<file path="config.mk">
export PLATFORM = asap7
export DESIGN_NAME = key_dir_ctrl
export DESIGN_NICKNAME = d
export VERILOG_FILES = /design/src/rtl/key_dir_ctrl.sv
export SDC_FILE = /design/constraint.sdc
export NUM_CORES = 1
export LEC_CHECK = 0
export BUFFER_PORTS_ARGS = -buffer_cell BUFx2_ASAP7_75t_R
export CAP_MARGIN = 20
export CORE_UTILIZATION = 65
export CORNER = BC
export CTS_CLUSTER_SIZE = 25
export DETAILED_ROUTE_END_ITERATION = 8
export GPL_ROUTABILITY_DRIVEN = 1
export PLACE_DENSITY = 0.88
export SLEW_MARGIN = 10
export SYNTH_ARGS = -nofsm -noshare
export SYNTH_HDL_FRONTEND = slang
export SYNTH_SLANG_ARGS = --single-unit
</file>
<file path="constraint.sdc">
# times in ps, capacitances in fF
create_clock -name clk_in -period 339 [get_ports clk_in]
set_input_delay 50.85 -clock clk_in [delete_from_list [all_inputs] [get_ports clk_in]]
set_output_delay 50.85 -clock clk_in [all_outputs]
set_load 1 [all_outputs]
</file>
<file path="src/rtl/key_dir_ctrl.sv">
// Two-button snake steering: each active-low key is synchronized and debounced into a
// one-cycle press pulse, and presses queue a single left/right turn applied on the next step.
module key_dir_ctrl #(
    parameter int DEBOUNCE_CYCLES = 250000
) (
    input  logic       clk_in,
    input  logic       rst,
    input  logic       key1,
    input  logic       key2,
    input  logic       step,
    output logic [1:0] dir,
    output logic       key1_press,
    output logic       key2_press,
    output logic       dir_valid,
    output logic [1:0] o_dbg_req
);

    localparam int CW = (DEBOUNCE_CYCLES > 2) ? $clog2(DEBOUNCE_CYCLES) : 1;
    localparam logic [CW-1:0] CNT_MAX = CW'(DEBOUNCE_CYCLES - 1);

    typedef enum logic [1:0] {
        REQ_NONE  = 2'd0,
        REQ_LEFT  = 2'd1,
        REQ_RIGHT = 2'd2
    } req_t;

    // Bit 0 is key1 (turn left), bit 1 is key2 (turn right).
    logic [1:0]    w_key_raw;
    logic [1:0]    r_sync1;
    logic [1:0]    r_sync2;
    logic [1:0]    r_stable;
    logic [1:0]    r_stable_d;
    logic [1:0]    r_fall;
    logic [1:0]    r_press;
    logic [CW-1:0] r_cnt [2];

    req_t          r_req;
    req_t          w_req_next;
    logic [1:0]    r_dir;
    logic [1:0]    w_dir_next;
    logic          w_turn;
    logic          r_turned;
    logic          r_dir_valid;

    assign w_key_raw = {key2, key1};

    always_ff @(posedge clk_in) begin
        if (!rst) begin
            r_sync1    <= 2'b11;
            r_sync2    <= 2'b11;
            r_stable   <= 2'b11;
            r_stable_d <= 2'b11;
            r_fall     <= 2'b00;
            r_press    <= 2'b00;
            for (int i = 0; i < 2; i++) begin
                r_cnt[i] <= '0;
            end
        end else begin
            r_sync1    <= w_key_raw;
            r_sync2    <= r_sync1;
            r_stable_d <= r_stable;
            // Falling edge of the stable level is retimed twice so a press lands DEBOUNCE_CYCLES+3 edges after the key is first sampled low.
            r_fall     <= r_stable_d & ~r_stable;
            r_press    <= r_fall;
            for (int i = 0; i < 2; i++) begin
                if (r_sync2[i] == r_stable[i]) begin
                    r_cnt[i] <= '0;
                end else if (r_cnt[i] == CNT_MAX) begin
                    r_stable[i] <= r_sync2[i];
                    r_cnt[i]    <= '0;
                end else begin
                    r_cnt[i] <= r_cnt[i] + CW'(1);
                end
            end
        end
    end

    // A step consumes the pending request first; a press in the same cycle then becomes the new pending request.
    always_comb begin
        w_req_next = r_req;
        w_dir_next = r_dir;
        w_turn     = 1'b0;
        if (step) begin
            case (r_req)
                REQ_LEFT: begin
                    w_dir_next = r_dir - 2'd1;
                    w_turn     = 1'b1;
                end
                REQ_RIGHT: begin
                    w_dir_next = r_dir + 2'd1;
                    w_turn     = 1'b1;
                end
                default: begin
                    w_dir_next = r_dir;
                end
            endcase
            w_req_next = REQ_NONE;
        end
        if (r_press[0] && !r_press[1]) begin
            w_req_next = REQ_LEFT;
        end else if (r_press[1] && !r_press[0]) begin
            w_req_next = REQ_RIGHT;
        end
    end

    always_ff @(posedge clk_in) begin
        if (!rst) begin
            r_req       <= REQ_NONE;
            r_dir       <= 2'd1;
            r_turned    <= 1'b0;
            r_dir_valid <= 1'b0;
        end else begin
            r_req       <= w_req_next;
            r_dir       <= w_dir_next;
            r_turned    <= w_turn;
            r_dir_valid <= r_turned;
        end
    end

    assign dir        = r_dir;
    assign key1_press = r_press[0];
    assign key2_press = r_press[1];
    assign dir_valid  = r_dir_valid;
    assign o_dbg_req  = r_req;

endmodule

</file>
==> out/metrics.cfg, run 1 <==
[die]
core_um2 = 47.4
die_w_um = 9.05
ioPinCount = 12
die_y_um = 9.05
start_util = 0.682
rows = 25
die_area_um2 = 81.9

[final_layout]
layout.nets = 248
most-common-layout-cells = DFFHQNx1 (54), AND3x1 (30), NAND2x1 (29), INVx1 (22), BUFx2 (16)
num_antenna_cells = 0
largest_reg_flops = 36
n_fill_cell = 219
largest-register = r_cnt
drive_above_1_share = 0.283
final_common_cell = DFFHQNx1
area_growth_pct = 8.89
stdcell_count = 294

[synth]
synthesis.nets = 237
postSynthCellCount = 232
synth.area.top_cells = DFFHQNx1 (49%), AND3x1 (8.1%), NAND2x1 (7.9%)
synthAdderAreaFrac = 0.00813
ys_ff_latch = 54
synth_compound_area_frac = 0.0492
synth.top_cell.area_share = 0.488
synth_comb_area_leader = simple AND/OR/NAND/NOR gates
syn_area_um2 = 32.3
synth-xor-area-share = 0.0546
yosysSeqAreaShare = 0.488
avgSynthCellArea_um2 = 0.139
ys_warn_count = 1
yosysUniqueCellTypes = 30
yosys.area_share.simple = 0.352
yosysTopAreaCell = DFFHQNx1

[worst_setup_path]
worst_setup_path_end_kind = flip-flop
crit_cells = 5
critPathLaunch = r_cnt[1][0]
cp-start-kind = flip-flop
rrSetupSlack_ps = 106
critPathBufInv = 0
crit_path_max_fanout = 8
reg2reg_depth = 5
timing_worst_setup_path_type = flip-flop to flip-flop
cp_top_family = simple AND/OR/NAND/NOR gates
timing.rr.end = r_cnt[1][16]
crit_required_ps = 374
rr_startpoint = r_cnt[1][0]
cp-endpoint = r_cnt[1][16]
cpMaxStageDelayCell = DFFHQNx1
cp.arrival_ps = 267
max_stage_delay_ps = 55
path_cells = OR4x1, OR3x1, OR5x1, XOR2x2, AND2x2

[clock_network]
clockRootBuffer = BUFx2
postCtsSetupBuffers = 0
cts_tree = built
clk_latency_ps = 45
cts_hold_buf = 0
clockBufferDepth = 2
cts_buffers = 5
path_clk_slew_ps = 40
cts-htree-levels = 2
cts_resized = 0
cts_num_sinks = 54

[sta]
fin_ws_ps = 106
timing.fmax_mhz = 4300
fin_crit_ps = 233
finalMaxSlewViolations = 0
setup_violations = 0
relSlewSlack = 0.748
finClkSkew_ps = 5.82
finalCritPeriodShare = 0.686
setup_tns_ps = 0
hold_viol_final = 0
timing.hold.ws_ps = 11.7
grt_setup_unrepaired = false
tightest_slew_ps = 80.7

[outcome]
outcome = finished clean

[placed_design]
dp_cells = 286
pre_cts_slack_ps = 110
gp_congestion = 0.521
hpwl_um = 289
io_buffers = 11

[drt]
dr.max_layer_used = M5
drtPass1Iterations = 2
vias_per_cell = 6.17
dr_wl_m4_um = 20
routed-via-count = 1814
first_iter_violations = 12
wl_m2_um = 158
ant_nets = 0
drc = 0
drt_wl_total_um = 397
wl_m3_um = 202
wl_per_cell_um = 1.35

[global_route]
grt_pass1_wl_um = 700
grt_remaining_overflow = 0
grt_pass1_vias = 1765
grtUsageTotal = 0.0671
grt_max_degree = 22

[power_and_ir_drop]
leakagePower_nw = 21.6
peakVddDrop_v = 0.00288
finalPower_w = 0.000396
cellPowerDensity_nw_per_um2 = 11300

[job]
maxCapViolCount = 0

[min_path]
min-delay-path-class = input port to flip-flop

-- metal layers --
layer  track usage  vias up
M4          0.0196       16
M6               0        0
M5          0.0271        0
M7               0        -
M3           0.138       49
M1               -      790
M2           0.142      959
-- Yosys cell counts --
| cell | instances |
|---|---|
| AND2x2 | 13 |
| AND3x1 | 30 |
| AND3x2 | 1 |
| AND4x1 | 1 |
| AND4x2 | 1 |
| AND5x1 | 2 |
| AOI21x1 | 1 |
| BUFx2 | 4 |
| BUFx3 | 2 |
| BUFx6f | 1 |
| DFFHQNx1 | 54 |
| INVx1 | 22 |
| MAJx2 | 2 |
| NAND2x1 | 29 |
| NAND3x1 | 1 |
| NOR2x1 | 5 |
| NOR2x2 | 1 |
| OA211x2 | 2 |
| OA21x2 | 3 |
| OAI21x1 | 8 |
| OR2x2 | 9 |
| OR2x4 | 2 |
| OR3x1 | 11 |
| OR3x2 | 1 |
| OR3x4 | 3 |
| OR4x1 | 8 |
| OR4x2 | 1 |
| OR5x1 | 3 |
| XNOR2x2 | 3 |
| XOR2x2 | 8 |
-- how the worst min path moves through the flow --
stage / startpoint / end / slack, ps / cells past startpoint
6_report: key2 / r_sync1[1] / 12 / 3
5_1_grt: key2 / r_sync1[1] / 9 / 3
4_1_cts: key2 / r_sync1[1] / 12 / 3
3_5_place_dp: r_sync1[0] / r_sync2[0] / 31 / 1
3_3_place_gp: r_sync1[1] / r_sync2[1] / 31 / 1
2_1_floorplan: r_sync1[0] / r_sync2[0] / 30 / 1
-- tightest hold or removal path: cells and delay by family --
family,cells,cell delay [ps]
and+or+nand+nor,1,5
buffers and inverters,2,15
-- power breakdown --
group | internal (W) | switching, W
clock | 0.0000658 | 0.0000828
combinational | 0.00000248 | 0.00000452
sequential | 0.000240 | 0.000000971
-- area by class of cell --
type	count	area, µm²	area share
repair buffers	11	0.802	0.0228
well taps	50	1.46	0.0415
clock inverters	2	0.423	0.0120
clock buffers	6	0.802	0.0228
flip-flops and latches	54	15.7	0.448
inverters	22	0.962	0.0274
multi-input cells	149	15.0	0.426
-- per-stage QoR --
stage | cell area (µm²) | util
floorplan | 32.3 | -
global placement | 33.9 | 0.716
detailed placement | 33.9 | 0.716
CTS | 35.2 | 0.742
global route | 35.2 | 0.742
finish | 35.2 | 0.742
-- logic make-up (layout without fill, tap and decap cells) --
logic type	count (synthesis)	in the layout
adders and majority gates	2	2
AOI/OAI and AO/OA	14	14
DFF	54	54
xor gates and xnor gates	11	11
and+or+nand+nor	122	122
buffers and inverters	29	41
(Power assumes the default switching activity.)
==> run 2, diff against run 1 <==
Settings changed: CORE_UTILIZATION 65 to 60, PLACE_DENSITY 0.88 to 0.82.
Clock period 339 ps to 215 ps, I/O delays scaled along.
==> run 2 against run 1 <==
Net effect: sequential share of layout area down 2.1 points; hold slack worse by 6.9 ps; sequential cell count unchanged; register-to-register slack worse by 94 ps; final cell count up 8.2%; via count up 8.2%; first-iteration DRC count down 33%; design area up 4.8%; global-route usage down 0.20 points; clock skew down 0.32 ps; non-clock buffer count up 23; critical path type unchanged; critical endpoint is now r_cnt[0][16]; largest cell class unchanged; largest power group unchanged.
==> out/metrics.cfg, run 2 (synthesis gave the netlist of run 1 again) <==
[final_layout]
drive_above_1_share = 0.342  ; was 0.283
num_antenna_cells = 0  ; unchanged
largest_reg_flops = 36  ; unchanged
most-common-layout-cells = DFFHQNx1 (54), AND3x1 (30), NAND2x1 (29), INVx1 (22), BUFx3 (21)  ; was DFFHQNx1 (54), AND3x1 (30), NAND2x1 (29), INVx1 (22), BUFx2 (16)
largest-register = r_cnt  ; unchanged
layout.nets = 271  ; was 248
multi_input_area_um2 = 15.0  ; unchanged
n_fill_cell = 241  ; was 219
area_growth_pct = 14.1  ; was 8.89%
stdcell_area_um2 = 36.9  ; was 35.2 µm²
regArea_um2 = 15.7  ; unchanged
final_common_cell = DFFHQNx1  ; unchanged

[drt]
drt_wl_total_um = 432  ; was 397 µm
wl_m3_um = 236  ; was 202 µm
routed-via-count = 1963  ; was 1814
dr_wl_m4_um = 25  ; was 20 µm
drc = 0  ; unchanged
wl_m2_um = 157  ; was 158 µm
wl_per_cell_um = 1.36  ; was 1.35 µm
vias_per_cell = 6.17  ; about the same
drtPass1Iterations = 4  ; was 2
ant_nets = 0  ; unchanged
first_iter_violations = 8  ; was 12

[clock_network]
clk_latency_ps = 43  ; was 45 ps
cts-htree-levels = 2  ; unchanged
cts_tree = built  ; unchanged
postCtsSetupBuffers = 0  ; unchanged
clockBufferDepth = 2  ; unchanged
clockRootBuffer = BUFx2  ; unchanged
path_clk_slew_ps = 35  ; was 40 ps
cts_buffers = 5  ; unchanged
cts_resized = 0  ; unchanged
cts_hold_buf = 2  ; was 0
cts_num_sinks = 54  ; unchanged

[die]
ioPinCount = 12  ; unchanged
die_w_um = 9.34  ; was 9.05 µm
start_util = 0.631  ; was 0.682
core_um2 = 51.2  ; was 47.4 µm²
die_y_um = 9.34  ; was 9.05 µm
rows = 26  ; was 25
die_area_um2 = 87.2  ; was 81.9 µm²

[min_path]
hp-start = rst  ; was key2
min-delay-path-class = input port to flip-flop  ; unchanged

[worst_setup_path]
timing_worst_setup_path_type = flip-flop to flip-flop  ; unchanged
rr_startpoint = r_cnt[0][8]  ; was r_cnt[1][0]
crit_required_ps = 248  ; was 374 ps
cp.arrival_ps = 235  ; was 267 ps
crit_path_max_fanout = 7  ; was 8
worst_setup_path_end_kind = flip-flop  ; unchanged
critPathLaunch = r_cnt[0][8]  ; was r_cnt[1][0]
cp-start-kind = flip-flop  ; unchanged

[sta]
relSlewSlack = 0.873  ; was 0.748
finClkSkew_ps = 5.50  ; was 5.82 ps
setup_tns_ps = 0  ; unchanged
hold_viol_final = 0  ; unchanged
fin_crit_ps = 202  ; was 233 ps
finalCritPeriodShare = 0.941  ; was 0.686
setup_violations = 0  ; unchanged
finalMaxSlewViolations = 0  ; unchanged
grt_setup_unrepaired = false  ; unchanged
timing.fmax_mhz = 4940  ; was 4300 MHz
tightest_slew_ps = 40.5  ; was 80.7 ps
timing.hold.ws_ps = 4.76  ; was 11.7 ps

[outcome]
outcome = finished clean  ; unchanged

[job]
maxCapViolCount = 0  ; unchanged

[placed_design]
io_buffers = 11  ; unchanged
hpwl_um = 327  ; was 289 µm
placed_area_um2 = 35.8  ; was 33.9 µm²
gp_congestion = 0.525  ; was 0.521

[global_route]
grtUsagem2 = 0.131  ; was 0.142
grt_pass1_wl_um = 755  ; was 700 µm
grtUsagem4 = 0.0169  ; was 0.0196
grtUsagem3 = 0.142  ; was 0.138
grt_max_degree = 16  ; was 22
grt-busiest-layer = M3  ; was M2
grt_remaining_overflow = 0  ; unchanged
grt_pass1_vias = 1929  ; was 1765
grtUsageTotal = 0.0651  ; was 0.0671

[power_and_ir_drop]
cellPowerDensity_nw_per_um2 = 16500  ; was 11300 nW/µm²
peakVddDrop_v = 0.00432  ; was 0.00288 V
leakagePower_nw = 24.5  ; was 21.6 nW

-- run 2: power breakdown --
part           internal, W  total [W]  switching [W]
Combinational   0.00000636  0.0000148     0.00000840
Sequential        0.000378   0.000379     0.00000104
Clock            0.0000998   0.000215       0.000115
-- run 2: metal layers --
metal	vias to the layer above	share of wire
M6	0	0
M2	1040	0.36
M1	835	-
M7	-	0
M5	0	0.030
M4	15	0.058
M3	73	0.55
-- run 2: cell type report --
| cell class | count | share of cell area |
|---|---|---|
| Timing Repair Buffer | 34 | 0.0756 |
| Sequential cell | 54 | 0.427 |
| Inverter | 22 | 0.0261 |
| Multi-Input combinational cell | 149 | 0.406 |
| Clock buffer | 7 | 0.0237 |
| Tap cell | 52 | 0.0411 |
-- run 2: critical path: stages, from the launching register on --
cell	delay, ps
DFFHQNx1	49
OR3x4	36
OR3x2	32
OR5x1	44
NAND2x1	11
OA211x2	21
-- run 2: stage by stage --
stage | util | worst slack [ps] | std cells | total power (W)
floorplan | - | 4.00 | 232 | 0.000404
global placement | 0.700 | 14.6 | 309 | 0.000407
detailed placement | 0.700 | 13.5 | 309 | 0.000408
CTS | 0.720 | 14.5 | 318 | 0.000611
global route | 0.720 | 11.1 | 318 | 0.000621
finish | 0.720 | 12.8 | 318 | 0.000608
-- run 2: path summary, 6_finish.rpt --
path | to | slack, ps | cells past startpoint
setup reg to reg | r_cnt[0][16] | 13 | 5
hold / removal | r_sync2[1] | 5 | 2
hold reg to reg | r_sync2[1] | 32 | 1
setup / recovery | r_cnt[0][16] | 13 | 5
